### src/rtl/spi_follower_engine_if.sv
// CPU-side handshake bundle for spi_follower_engine: tx word hand-in and rx word hand-out.
interface spi_follower_engine_if #(
  parameter int MAX_W = 16
);
  logic [MAX_W-1:0] tx_data;
  logic             tx_valid;
  logic             tx_ready;
  logic [MAX_W-1:0] rx_data;
  logic             rx_valid;
  logic             rx_ack;

  modport master (
    output tx_data, tx_valid, rx_ack,
    input  tx_ready, rx_data, rx_valid
  );

  modport slave (
    input  tx_data, tx_valid, rx_ack,
    output tx_ready, rx_data, rx_valid
  );
endinterface

### src/rtl/spi_follower_engine.sv
// SPI follower engine: oversamples cs/ext_clk/mosi in the clk domain, shifts rx in and tx out.
// Optional macro SPI_FOLLOWER_FRAME_ERR_EN adds a frame_err pulse on aborted frames.
module spi_follower_engine #(
  parameter int               MAX_W = 16,
  parameter logic [MAX_W-1:0] FILL  = '0
) (
  input  logic clk,
  input  logic rst_n,
  input  logic cpol,
  input  logic cpha,
  input  logic len,
  input  logic cs,
  input  logic ext_clk,
  input  logic mosi,
  output logic miso,
  output logic miso_oe,
  output logic overrun,
  output logic busy,
  spi_follower_engine_if.slave host
`ifdef SPI_FOLLOWER_FRAME_ERR_EN
  ,
  output logic frame_err
`endif
);

  localparam int CW = $clog2(MAX_W + 1);
  localparam logic [CW-1:0] CNT_8 = CW'(8);
  localparam logic [CW-1:0] CNT_W = CW'(MAX_W);

  typedef enum logic [1:0] {IDLE, ACTIVE, DONE} state_t;

  state_t           state, state_nxt;
  logic             cs_p0, cs_p1, cs_p2;
  logic             sck_p0, sck_p1, sck_p2;
  logic             mosi_p0, mosi_p1;
  logic             cpol_r, cpha_r, len_r;
  logic             skip;
  logic [MAX_W-1:0] tx_sh, rx_sh, rx_data_r;
  logic [CW-1:0]    cnt, cnt_inc, target;
  logic             rx_valid_r, overrun_r, tx_ready_r;
  logic             cs_fall, sck_lead, sck_trail, smp_edge, sft_edge, capture;

  // Synchronizer outputs: p1 is the usable level, p2 is the previous level for edge detection
  assign cs_fall   = cs_p2 & ~cs_p1;
  assign sck_lead  = (sck_p1 != cpol_r) && (sck_p2 == cpol_r);
  assign sck_trail = (sck_p1 == cpol_r) && (sck_p2 != cpol_r);
  assign smp_edge  = cpha_r ? sck_trail : sck_lead;
  assign sft_edge  = cpha_r ? sck_lead : sck_trail;
  assign cnt_inc   = cnt + 1'b1;
  assign target    = len_r ? CNT_W : CNT_8;
  assign capture   = (state == DONE) && (cnt != '0);

  assign miso_oe       = (state != IDLE) && !cs_p1;
  assign miso          = miso_oe & (len_r ? tx_sh[MAX_W-1] : tx_sh[7]);
  assign busy          = (state != IDLE);
  assign overrun       = overrun_r;
  assign host.rx_data  = rx_data_r;
  assign host.rx_valid = rx_valid_r;
  assign host.tx_ready = tx_ready_r;

  always_ff @(posedge clk or negedge rst_n) begin
    if (!rst_n) state <= IDLE;
    else        state <= state_nxt;
  end

  always_comb begin
    state_nxt = state;
    unique case (state)
      IDLE:    if (cs_fall) state_nxt = ACTIVE;
      ACTIVE:  if (cs_p1) state_nxt = IDLE;
               else if (smp_edge && (cnt_inc == target)) state_nxt = DONE;
      DONE:    if (cs_p1) state_nxt = IDLE;
      default: state_nxt = IDLE;
    endcase
  end

  // Stage p0..p2: input synchronizers and edge-detect history
  always_ff @(posedge clk or negedge rst_n) begin
    if (!rst_n) begin
      cs_p0   <= 1'b1;
      cs_p1   <= 1'b1;
      cs_p2   <= 1'b1;
      sck_p0  <= 1'b0;
      sck_p1  <= 1'b0;
      sck_p2  <= 1'b0;
      mosi_p0 <= 1'b0;
      mosi_p1 <= 1'b0;
    end else begin
      cs_p0   <= cs;
      cs_p1   <= cs_p0;
      cs_p2   <= cs_p1;
      sck_p0  <= ext_clk;
      sck_p1  <= sck_p0;
      sck_p2  <= sck_p1;
      mosi_p0 <= mosi;
      mosi_p1 <= mosi_p0;
    end
  end

  always_ff @(posedge clk or negedge rst_n) begin
    if (!rst_n) begin
      cpol_r     <= 1'b0;
      cpha_r     <= 1'b0;
      len_r      <= 1'b0;
      skip       <= 1'b0;
      tx_sh      <= '0;
      rx_sh      <= '0;
      cnt        <= '0;
      rx_data_r  <= '0;
      rx_valid_r <= 1'b0;
      overrun_r  <= 1'b0;
      tx_ready_r <= 1'b0;
    end else begin
      tx_ready_r <= (state_nxt == IDLE);
      unique case (state)
        IDLE: if (cs_fall) begin
          cpol_r <= cpol;
          cpha_r <= cpha;
          len_r  <= len;
          tx_sh  <= (host.tx_valid && tx_ready_r) ? host.tx_data : FILL;
          rx_sh  <= '0;
          cnt    <= '0;
          skip   <= 1'b1;
        end
        ACTIVE: if (!cs_p1) begin
          if (smp_edge) begin
            rx_sh <= {rx_sh[MAX_W-2:0], mosi_p1};
            cnt   <= cnt_inc;
          end
          // In cpha=1 the MSB is already on miso, so the first leading edge must not shift
          if (sft_edge) begin
            if (cpha_r && skip) skip <= 1'b0;
            else                tx_sh <= {tx_sh[MAX_W-2:0], 1'b0};
          end
        end
        DONE: if (capture) begin
          rx_data_r <= rx_sh;
          cnt       <= '0;
        end
        default: ;
      endcase
      // A word landing in the same cycle as rx_ack wins and does not count as an overrun
      if (capture) begin
        rx_valid_r <= 1'b1;
        if (rx_valid_r && !host.rx_ack) overrun_r <= 1'b1;
      end else if (host.rx_ack) begin
        rx_valid_r <= 1'b0;
      end
    end
  end

`ifdef SPI_FOLLOWER_FRAME_ERR_EN
  logic frame_err_r;
  assign frame_err = frame_err_r;

  always_ff @(posedge clk or negedge rst_n) begin
    if (!rst_n) frame_err_r <= 1'b0;
    else        frame_err_r <= (state == ACTIVE) && cs_p1 && (cnt != '0);
  end
`endif

endmodule

### src/flat_wrapper.sv
// flat-port wrapper written by rule: the top's interface ports become plain ports
module spi_follower_engine_flat 
#(
  parameter int               MAX_W = 16,
  parameter logic [MAX_W-1:0] FILL  = '0
)
  (clk, rst_n, cpol, cpha, len, cs, ext_clk, mosi, miso, miso_oe, overrun, busy, host_tx_data, host_tx_valid, host_rx_ack, host_tx_ready, host_rx_data, host_rx_valid);
  spi_follower_engine_if #(.MAX_W(MAX_W)) host_i ();
  input  logic clk;
  input  logic rst_n;
  input  logic cpol;
  input  logic cpha;
  input  logic len;
  input  logic cs;
  input  logic ext_clk;
  input  logic mosi;
  output logic miso;
  output logic miso_oe;
  output logic overrun;
  output logic busy;
  input wire logic [$bits(host_i.tx_data)-1:0] host_tx_data;
  input wire logic [$bits(host_i.tx_valid)-1:0] host_tx_valid;
  input wire logic [$bits(host_i.rx_ack)-1:0] host_rx_ack;
  output wire logic [$bits(host_i.tx_ready)-1:0] host_tx_ready;
  output wire logic [$bits(host_i.rx_data)-1:0] host_rx_data;
  output wire logic [$bits(host_i.rx_valid)-1:0] host_rx_valid;
  assign host_i.tx_data = host_tx_data;
  assign host_i.tx_valid = host_tx_valid;
  assign host_i.rx_ack = host_rx_ack;
  assign host_tx_ready = host_i.tx_ready;
  assign host_rx_data = host_i.rx_data;
  assign host_rx_valid = host_i.rx_valid;
  spi_follower_engine #(.MAX_W(MAX_W), .FILL(FILL)) u_core (.clk(clk), .rst_n(rst_n), .cpol(cpol), .cpha(cpha), .len(len), .cs(cs), .ext_clk(ext_clk), .mosi(mosi), .miso(miso), .miso_oe(miso_oe), .overrun(overrun), .busy(busy), .host(host_i));
endmodule
### config.mk
export PLATFORM = ihp-sg13g2
export DESIGN_NAME = spi_follower_engine_flat
export DESIGN_NICKNAME = d
export VERILOG_FILES = /design/src/rtl/spi_follower_engine_if.sv /design/src/rtl/spi_follower_engine.sv /design/src/flat_wrapper.sv
export SDC_FILE = /design/constraint.sdc
export NUM_CORES = 1
export LEC_CHECK = 0
export ABC_AREA = 1
export CAP_MARGIN = 15
export CORE_UTILIZATION = 45
export CTS_BUF_LIST = sg13g2_buf_4 sg13g2_buf_8
export DETAILED_ROUTE_END_ITERATION = 8
export DONT_BUFFER_PORTS = 1
export PLACE_DENSITY = 0.63
export SYNTH_ARGS = -nofsm -noshare
export SYNTH_HDL_FRONTEND = slang
export SYNTH_SLANG_ARGS = --single-unit
### constraint.sdc
create_clock -name clk -period 1.4 [get_ports clk]
set_input_delay 0.14 -clock clk [delete_from_list [all_inputs] [get_ports clk]]
set_output_delay 0.14 -clock clk [all_outputs]
set_load 0.1 [all_outputs]
After elaboration in Yosys (flattened, before gate mapping)
Index checks and enable logic that the tools add are counted.

word-level totals
  register bits after elaboration = 70
  bits in latches = 0
  bits in writable memories = 0
  memory bits (read-only) = 0
  output and inout bits = 22
  logic and storage cells = 93
  memories = 0

cells by class
  $add $sub $neg = 1
  $mul = 0
  divide/modulo/power cells = 0
  $lt $le $gt $ge = 0
  equal/unequal tests = 14
  shift operators = 0
  muxes and demuxes = 31
  bitwise logic cells = 3
  reduce and logical (&&, ||, !) cells = 24

operators with widths
  operator                                                count
  2-to-1 mux 16 bit                                       8
  one-hot mux 16 bit (2 select lines)                     2
  2-to-1 mux 5 bit                                        5
  one-hot mux 5 bit (3 select lines)                      1
  AND reduction 5 bit                                     3
  inequality test 2 x 1 -> 1 bit (second input constant)  5
  2-to-1 mux 1 bit                                        9
  logical AND 1 bit                                       8
  2-to-1 mux 2 bit                                        4
  one-hot mux 2 bit (3 select lines)                      1
  AND reduction 2 bit                                     3
  nonzero test 2 bit                                      3
  adder 5 x 1 -> 5 bit (second input constant)            1
  == test 5 bit                                           1
  nonzero test 5 bit                                      1
  zero test 2 bit                                         2
  inequality test 2 bit (second input constant)           2
  AND reduction 4 bit                                     1
  nonzero test 3 bit                                      1
  bitwise AND 1 bit                                       2
  == test 1 bit                                           2
  == test 2 x 1 -> 1 bit (second input constant)          1
  == test 2 bit (second input constant)                   1
  zero test 1 bit                                         2
  3 further kinds                                         4

Longest topological paths before layout
Gate-level depths: netlist of run 1.

  depth in word-level cells = 8
  gate-level depth with buffers = 10

Worst setup path before layout of run 1
Ideal clock, no wire load.

  kind = register -> output
  start point = register u_core.state[0]
  end point = output port miso
  arrival time = 1666 ps
  data required time = 1260 ps
  slack = -406 ps
  cell stages (with the launch flop) = 4
  path through = dfrbpq_1 nor2_2 nor2_1 nor2b_1

on the way
  cells in the longest elaborated chain, start to end = 3

ends and longest elaborated chain
  item                    RTL line                   RTL
  start, declared         spi_follower_engine.sv:32  state_t state, state_nxt;
  start signal, assigned  spi_follower_engine.sv:63  else state <= state_nxt;
  nonzero test 2 bit      spi_follower_engine.sv:53  assign miso_oe = (state != IDLE) && !cs_p1;
  logical AND 1 bit       spi_follower_engine.sv:53
  via miso_oe             flat_wrapper.sv:18         output logic miso_oe;
  bitwise AND 1 bit       spi_follower_engine.sv:54  assign miso = miso_oe & (len_r ? tx_sh[MAX_W-1] : tx_sh[7]);
  end, declared           flat_wrapper.sv:17         output logic miso;

The timed path passes the listed nets, and every way through them passes these cells.

Worst setup path after layout of run 1
  start point = register u_core.state[0]
  end point = register u_core.tx_sh[0]

on the way
  cells in the longest elaborated chain, start to end = 3
  elaborated cells on any way between the ends = 9
  those cells by class = eq/ne: 5; mux: 1; reduce/logical: 3

ends and longest elaborated chain
  item                                                                    RTL line                    RTL
  == test 2 x 1 -> 1 bit / zero test 2 bit (equally long branches)        spi_follower_engine.sv:115  unique case (state)
  inequality test 2 x 1 -> 1 bit (no line), or another cell as far along  -
  AND reduction 5 bit (no line)                                           -
  end signal, assigned                                                    spi_follower_engine.sv:120  tx_sh <= (host.tx_valid && tx_ready_r) ? host.tx_data : FILL;
  end signal, assigned                                                    spi_follower_engine.sv:133  else tx_sh <= {tx_sh[MAX_W-2:0], 1'b0};
  end, declared                                                           spi_follower_engine.sv:38   logic [MAX_W-1:0] tx_sh, rx_sh, rx_data_r;

Several ways; a longest one is shown, not always the timed one.
A chain may end at the register's enable or synchronous reset.

==> results.toml, run 1 <==
[outcome]
status = "complete, but fails checks"
violations = "max-fanout violations"

[power_and_ir_drop]
p_per_area_nw_per_um2 = 749
p_leak_uw = 0.356
clock_power_share_pct = 28.8
p_int_uw = 4030
seqPwrFrac_pct = 62.3
switching_share_pct = 17.9
power_frac_comb_pct = 8.9
switchingPower_uw = 877
peakVddDrop_uv = 6730

[synth]
yosysUniqueCellTypes = 27
yosysMostFrequentCell = "nand2_1"
yosysTopAreaCellShare_pct = 63.2
avgSynthCellArea_um2 = 19.1
ys_warn_count = 1
synth_area_leaders = "dfrbpq_1 63%, nand2_1 9.6%, mux2_1 6.0%"
synth_seq_cells = 70
synth.net_count = 310
ys.flop_type = "dfrbpq_1"
syn_inst = 284
synth_area_um2 = 5420
yosys.area.top_type = "dfrbpq_1"
ys_seq_area_share_pct = 63.2
synth_common_cells = "72 x nand2_1, 70 x dfrbpq_1, 33 x o21ai_1, 18 x mux2_1, 15 x a22oi_1"

[final_layout]
nets = 384
seq_area_um2 = 3430
fillers = 614
drive_above_1_share_pct = 8.74
multi_input_area_um2 = 1790
antenna-diode-count = 0
post-route-util_pct = 56.6
area_growth_pct = 20.8

[critical_path]
cp_slowest_stage_delay_ps = 210
worstPathRequired_ps = 1600
crit_top_cell = "nor2_2"
crit_chain = "inv_2 > nor2_2 > inv_4 > nor2_2 > nand2b_1 > nor2b_2 > nand2_2 > buf_1 > o21ai_1"
worstSetupStartpointType = "register"
end_kind = "register"
worst_ep_arrival_time_ps = 1470
worst-path-max-fanout = 7
worst_path_max_delay_cell = "dfrbpq_1"
worst-r2r-cell-count = 9
critPathKind = "reg -> reg"

[global_routing]
grt_util_all_layers_pct = 5.73
grt-ovfl-total = 0
grt_pass1_vias = 2230
antenna_found_initial = 0
grt_pass1_wl_um = 13700
grt_max_degree = 71

[floorplanning]
initial_core_util_pct = 46.8
rows = 28
nWellTaps = 0
dieArea_um2 = 21000
boundaryPins = 48
core_um2 = 11600
dieWidth_um = 145
die_h_um = 145

[timing]
slew_headroom_pct = 83.1
min_period_ps = 1270
tightest_slew_ps = 423
drv_fanout = 3
min_period_over_period_pct = 90.7
rsz0062_at_grt = "false"
setup_tns_ps = 0
setup_viol = 0
hold_viol = 0
maxSlewViolCount = 0
fmax_mhz = 788
fin_skew_ps = 9.56

[clock_tree]
cts_buffer_depth = 2
clk_latency_ps = 330
cts_sinks = 70
clk_pin_slew_ps = 30
cts_setup_buffers = 0
cts-root-buf = "buf_4"
cts_buffers = 17
h-tree-depth = 4
tritoncts = "built"

[hold_path]
hp-class = "in -> reg"
holdPathStages = 3

[routing]
antenna_left = 0
dr.pass1.iters = 8
drt_iter0_markers = 159
num_vias = 2171
drcViolationCount = 0
drt-vias-per-instance = 5.93
routed_wl_um = 8420
wire_per_inst_um = 23.0

[place]
post-dp-hpwl_um = 5760
portBuffers = 0
gp_congestion = 0.489

[run]
cap_violations = 0
-- critical path: cells and delay by family (launching register included) --
kind / cells / cell delay [ps]
simple gates: 5 / 560
compound gates: 1 / 120
flops: 1 / 210
buf+inv: 3 / 250
-- repair_timing --
item | 4_1_cts | 5_1_grt
setup endpoints to repair | 0 | 6
hold buffers | 23 | 3
endpoints found under the hold margin | 94 | 39
resized for setup | 0 | 2
-- state kept, by name, summed over array words and instances (netlist names), 2 cells and up --
name                 count
u_core.tx_sh            16
u_core.state             2
u_core.rx_sh            16
u_core.host.rx_data     16
u_core.cnt               5
-- cell usage in the layout (no fill, tap or decap) --
cell           instances
a21o_1                 1
a21oi_1                3
a22oi_1               15
and2_1                 1
and3_1                 2
buf_1                 41
buf_16                 2
buf_2                  2
buf_4                  2
buf_8                 16
dfrbpq_1              70
dlygate4sd3_1         24
inv_1                 21
inv_2                  1
inv_4                  1
mux2_1                18
nand2_1               71
nand2_2                2
nand2b_1               3
nand3_1               12
nand3b_1               1
nand4_1                1
nor2_1                 8
nor2_2                 4
nor2b_1                2
nor2b_2                2
nor3_1                 4
o21ai_1               33
xnor2_1                2
xor2_1                 1
-- cells by family after synthesis --
family | count (synthesis) | share of synthesized area [%]
muxes | 18 | 6.02
DFF | 70 | 63.2
xor gates and xnor gates | 3 | 0.803
AOI/OAI and AO/OA | 52 | 9.26
and+or+nand+nor | 113 | 16.6
buffers and inverters | 28 | 4.05
-- metrics by stage --
step	hold slack, ps	setup slack, ps	std cells	cell area [um^2]	total power (uW)
2_1_floorplan	172	189	284	5430	3350
3_3_place_gp	172	222	313	5620	3420
3_5_place_dp	172	130	313	5620	3430
4_1_cts	-77.8	123	363	6440	4890
5_1_grt	147	7.66	366	6550	5090
6_report	127	130	366	6550	4910
-- layer usage --
layer | track usage, % | share of wire, % | vias up | wire length [um]
Metal1 | - | - | 1172 | -
Metal2 | 14.1 | 53 | 958 | 4460
Metal3 | 9.34 | 45 | 41 | 3810
Metal4 | 0 | 1.7 | 0 | 141
Metal5 | 0 | 0 | - | 0
-- worst paths after layout --
| kind | startpoint | endpoint | slack [ps] |
|---|---|---|---|
| setup reg to reg | u_core.state[0]$_DFF_PN0_ | u_core.tx_sh[0]$_DFFE_PN0P_ | 130 |
| setup / recovery | u_core.state[0]$_DFF_PN0_ | u_core.tx_sh[0]$_DFFE_PN0P_ | 130 |
| hold reg to reg | u_core.cs_p0$_DFF_PN1_ | u_core.cs_p1$_DFF_PN1_ | 190 |
| min in group asynchronous | rst_n | u_core.cnt[4]$_DFFE_PN0P_ | 460 |
| max in group asynchronous | rst_n | u_core.host.rx_data[5]$_DFFE_PN0P_ | 780 |
| hold / removal | host_tx_valid | u_core.tx_sh[15]$_DFFE_PN0P_ | 130 |
-- power groups by stage --
stage,Combinational [uW],Clock [uW],Sequential [uW]
finish,437,1420,3060
global route,491,1530,3070
CTS,393,1440,3060
detailed placement,355,0,3080
global placement,342,0,3080
floorplan,283,0,3070
-- layout make-up --
class / instances / share of cell area [%]
clock inverter: 10 / 0.831
inverter: 13 / 1.19
clock buffer: 17 / 5.98
timing repair buffer: 70 / 12.4
sequential: 70 / 52.3
multi-input combinational: 186 / 27.3
Note: power is estimated with default switching activity, not from simulation.
==> run 2: changes to the inputs <==
==> constraint.sdc (replaced) <==
create_clock -name clk -period 1.6 [get_ports clk]
set_input_delay 0.16 -clock clk [delete_from_list [all_inputs] [get_ports clk]]
set_output_delay 0.16 -clock clk [all_outputs]
set_load 0.1 [all_outputs]
==> run 2 against run 1 <==
  * The flow still finishes with violations (max-fanout violations)
  * Fmax down 0.65%
  * First-iteration DRC count is 11% lower
  * Worst setup slack better by 190 ps
==> results.toml, run 2 (same netlist as run 1, synthesis figures left out) <==
[critical_path]
worstSetupStartpointType = "register"
worst_ep_arrival_time_ps = 1480
worst-path-max-fanout = 8
reg2reg_to = "u_core.rx_sh[10]$_DFFE_PN0P_"
crit_top_cell = "buf_1"
rrSetupSlack_ps = 320
r2r_start = "u_core.state[0]$_DFF_PN0_"
cp_slowest_stage_delay_ps = 210
end_kind = "register"
worstPathRequired_ps = 1800
worst_path_max_delay_cell = "dfrbpq_1"
worst-r2r-cell-count = 9
crit_chain = "inv_2 > nor2_2 > buf_1 > nand3_1 > nand2_1 > buf_1 > buf_1 > nand2_1 > o21ai_1"
critPathKind = "reg -> reg"

[floorplanning]
die_h_um = 145
initial_core_util_pct = 46.8
boundaryPins = 48
rows = 28
dieWidth_um = 145
core_um2 = 11600
nWellTaps = 0
dieArea_um2 = 21000

[clock_tree]
clk_latency_ps = 330
clk_pin_slew_ps = 30
h-tree-depth = 4
cts_sinks = 70
tritoncts = "built"
cts-root-buf = "buf_4"
cts_buffers = 17
cts_buffer_depth = 2

[power_and_ir_drop]
peakVddDrop_uv = 9320
p_per_area_nw_per_um2 = 667
p_leak_uw = 0.367

[timing]
min_period_over_period_pct = 79.9
rsz0062_at_grt = "false"
setup_tns_ps = 0
drv_fanout = 4
maxSlewViolCount = 0
fin_skew_ps = 5.23
fmax_mhz = 782
hold_viol = 0
slew_headroom_pct = 82.1
min_period_ps = 1280
tightest_slew_ps = 449
whs_ps = 36.0
setup_viol = 0

[global_routing]
antenna_found_initial = 0
metal2_usage_pct = 14.7
grt_max_degree = 71
use_metal4_pct = 0
grt-busiest-layer = "Metal2"
metal3_usage_pct = 8.68
grt_util_all_layers_pct = 5.67
grt_pass1_wl_um = 13400
grt-ovfl-total = 0
grt_pass1_vias = 2036

[outcome]
violations = "max-fanout violations"
status = "complete, but fails checks"

[routing]
drcViolationCount = 0
drt_iter0_markers = 142
drt-vias-per-instance = 5.88
dr.pass1.iters = 4
wire_per_inst_um = 24.1
antenna_left = 0
routed_wl_um = 8400
num_vias = 2051

[final_layout]
layout_common_cells = "72 x nand2_1, 70 x dfrbpq_1, 33 x o21ai_1"
area_growth_pct = 18.7
nets = 367
layout_commonest_cell = "nand2_1"
drive_above_1_share_pct = 8.31
antenna-diode-count = 0
final_cells = 349
fin_area_um2 = 6440

[hold_path]
hp-class = "in -> async"

[run]
cap_violations = 0

[place]
post-dp-hpwl_um = 5730
placed_cells = 295
gp_congestion = 0.489
post_dp_cell_area_um2 = 5490
portBuffers = 0
[run 2: what timing repair did]
item                                   CTS  global route
endpoints found under the hold margin   94            38
setup buffers                            0             0
hold buffers                            23             4
gates resized for setup                  0             0
[run 2: power breakdown]
part	total (uW)	internal (uW)	switching, uW
registers	2670	2600	70.9
logic	380	153	226
clock network	1240	771	467
total	4290	3530	764
[run 2: through the flow]
step / total power, uW / util [%] / setup WS (ps)
6_report: 4290 / 55.6 / 322
4_1_cts: 4290 / 54.5 / 336
5_1_grt: 4450 / 55.6 / 208
3_5_place_dp: 3010 / 47.4 / 347
2_1_floorplan: 2930 / - / 17.6
3_3_place_gp: 2990 / 47.4 / 414
[run 2: cell type report]
cell class | instances | area, um^2
inverters | 13 | 78.0
fillers | 594 | 5150
repair buffers | 53 | 706
clock inverters | 10 | 54.4
clock buffers | 17 | 392
flip-flops and latches | 70 | 3430
multi-input cells | 186 | 1780
[run 2: layer usage]
| layer | wire length, um | vias up |
|---|---|---|
| Metal1 | - | 1132 |
| Metal2 | 4670 | 906 |
| Metal5 | 0 | - |
| Metal3 | 3700 | 13 |
| Metal4 | 31 | 0 |
[run 2: how the worst max path moves through the flow]
stage	from	end	slack, ps	cells past startpoint
after detailed placement	u_core.state[0]$_DFF_PN0_	u_core.rx_sh[10]$_DFFE_PN0P_	350	9
after global routing	u_core.state[0]$_DFF_PN0_	u_core.rx_sh[12]$_DFFE_PN0P_	210	9
final	u_core.state[0]$_DFF_PN0_	u_core.rx_sh[10]$_DFFE_PN0P_	320	9
after global placement	u_core.state[0]$_DFF_PN0_	u_core.rx_sh[13]$_DFFE_PN0P_	410	9
after CTS	u_core.state[0]$_DFF_PN0_	u_core.rx_sh[10]$_DFFE_PN0P_	340	9
after floorplan	u_core.state[0]$_DFF_PN0_	miso	20	3
[run 2: worst max-delay path: cells and delay by family, from the launching register on]
family                 cells  cell delay, ps
buffers and inverters      4             560
AND/OR/NAND/NOR            4             330
flip-flops                 1             210
AO/OA/AOI/OAI              1              50
==> run 3: changes to the inputs <==
==> constraint.sdc (replaced) <==
create_clock -name clk -period 1.3 [get_ports clk]
set_input_delay 0.13 -clock clk [delete_from_list [all_inputs] [get_ports clk]]
set_output_delay 0.13 -clock clk [all_outputs]
set_load 0.1 [all_outputs]
==> run 3 against run 2 <==
  * Largest cell class unchanged
  * Critical endpoint is now miso_oe
  * Sequential cell count unchanged
  * Combinational power up 27%
  * The run still ends with max-fanout violations unresolved
  * Sequential share of layout area down 1.0 points
  * Clock-buffer cell count unchanged
  * Non-clock buffer count up 18
  * Routed wire length up 2.4%
  * Highest routed layer is now Metal5
  * Worst setup slack worse by 220 ps
  * Clock power up 25%
  * Final area up 2.0%
==> results.toml, run 3 (same netlist as run 1, synthesis figures left out) <==
[critical_path]
worstPathRequired_ps = 1170
crit_start = "u_core.cs_p1$_DFF_PN1_"
end_kind = "output pin"
worstSetupStartpointType = "register"
worst_ep_arrival_time_ps = 1070
worst_path_max_delay_cell = "buf_1"
r2r_start = "u_core.state[0]$_DFF_PN0_"
worst-path-max-fanout = 4
cp_slowest_stage_delay_ps = 360
crit_chain = "inv_1 > nor2_2 > buf_1"
critPathKind = "reg -> out"

[routing]
wire_per_inst_um = 23.4
dr_wl_metal3_um = 3720
antenna_left = 0
drt-vias-per-instance = 5.86
num_vias = 2151
wl_metal4_um = 121
drcViolationCount = 0
routed_wl_um = 8600
wl_metal2_um = 4750
dr.pass1.iters = 4
drt_iter0_markers = 153

[clock_tree]
cts_sinks = 70
tritoncts = "built"
clk_latency_ps = 330
cts_buffers = 17
cts-root-buf = "buf_4"
clk_pin_slew_ps = 30
h-tree-depth = 4
cts_buffer_depth = 2

[final_layout]
layout_commonest_cell = "nand2_1"
drive_above_1_share_pct = 10.9
nets = 385
area_growth_pct = 21.1
antenna-diode-count = 0
layout_common_cells = "71 x nand2_1, 70 x dfrbpq_1, 33 x o21ai_1, 33 x buf_1, 25 x dlygate4sd3_1"

[floorplanning]
nWellTaps = 0
initial_core_util_pct = 46.8
die_h_um = 145
core_um2 = 11600
boundaryPins = 48
dieArea_um2 = 21000
dieWidth_um = 145
rows = 28

[place]
post-dp-hpwl_um = 5800
portBuffers = 0
gp_congestion = 0.489

[global_routing]
grt_pass1_vias = 2187
grt_util_all_layers_pct = 5.95
antenna_found_initial = 0
grt_pass1_wl_um = 14000
grt-ovfl-total = 0
grt_max_degree = 71

[timing]
maxSlewViolCount = 0
whs_ps = 101
tightest_slew_ps = 752
slew_headroom_pct = 70.0
fmax_mhz = 832
fin_skew_ps = 3.99
min_period_over_period_pct = 92.5
setup_viol = 0
drv_fanout = 3
hold_viol = 0
min_period_ps = 1200
rsz0062_at_grt = "true"

[power_and_ir_drop]
p_per_area_nw_per_um2 = 810
p_total_uw = 5320
p_leak_uw = 0.362
peakVddDrop_uv = 21900

[outcome]
status = "complete, but fails checks"
violations = "max-fanout violations"

[hold_path]
hp-class = "in -> reg"
min_from = "host_tx_valid"

[run]
cap_violations = 0
run 3: cell types whose count changed in the layout (fill, tap and decap cells not counted), sizes merged:
| cell | change |
|---|---|
| buf | +18 |
run 3: cell type report:
class | instances | area (um^2)
clock buffers | 17 | 392
clock inverters | 10 | 54.4
fillers | 581 | 5020
inverters | 13 | 78.0
multi-input cells | 186 | 1790
flip-flops and latches | 70 | 3430
repair buffers | 71 | 827
run 3: per-stage QoR:
step | cells | utilization [%] | setup slack [ps] | area, um^2 | TNS (ps)
4_1_cts | 363 | 55.7 | 66.9 | 6460 | 0
3_5_place_dp | 313 | 48.6 | 88.5 | 5630 | 0
2_1_floorplan | 284 | - | 95.2 | 5430 | 0
5_1_grt | 367 | 56.7 | -20.6 | 6570 | -46.8
6_report | 367 | 56.7 | 97.6 | 6570 | 0
3_3_place_gp | 313 | 48.6 | 149 | 5630 | 0
run 3: worst paths after layout:
path	slack [ps]	to	cells past startpoint
setup / recovery	100	miso_oe	3
hold / removal	100	u_core.tx_sh[5]$_DFFE_PN0P_	3
setup reg to reg	110	u_core.tx_sh[0]$_DFFE_PN0P_	9
hold reg to reg	190	u_core.sck_p1$_DFF_PN0_	0
max in group asynchronous	320	u_core.tx_sh[4]$_DFFE_PN0P_	1
min in group asynchronous	460	u_core.state[1]$_DFF_PN0_	2
run 3: timing repair:
item | in CTS | in global routing
setup buffers | 0 | 1
resized for setup | 0 | 9
hold buffers | 23 | 3
endpoints found under the setup margin | 0 | 27
endpoints found under the hold margin | 94 | 28
run 3: power by group:
group	internal [uW]	switching, uW
logic	199	282
registers	3200	87.9
clock network	950	599
run 3: layer usage:
layer   track usage (%)  part of all wire (%)  up-vias
Metal5                0                 0.058        -
Metal2             15.7                    55      943
Metal1                -                     -     1169
Metal4                0                   1.4        2
Metal3             8.93                    43       37
run 3: critical path: cells and delay by family, from the launching register on:
kind / cells / cell delay, ps
AND/OR/NAND/NOR: 1 / 100
buffers and inverters: 2 / 440
flip-flops: 1 / 210
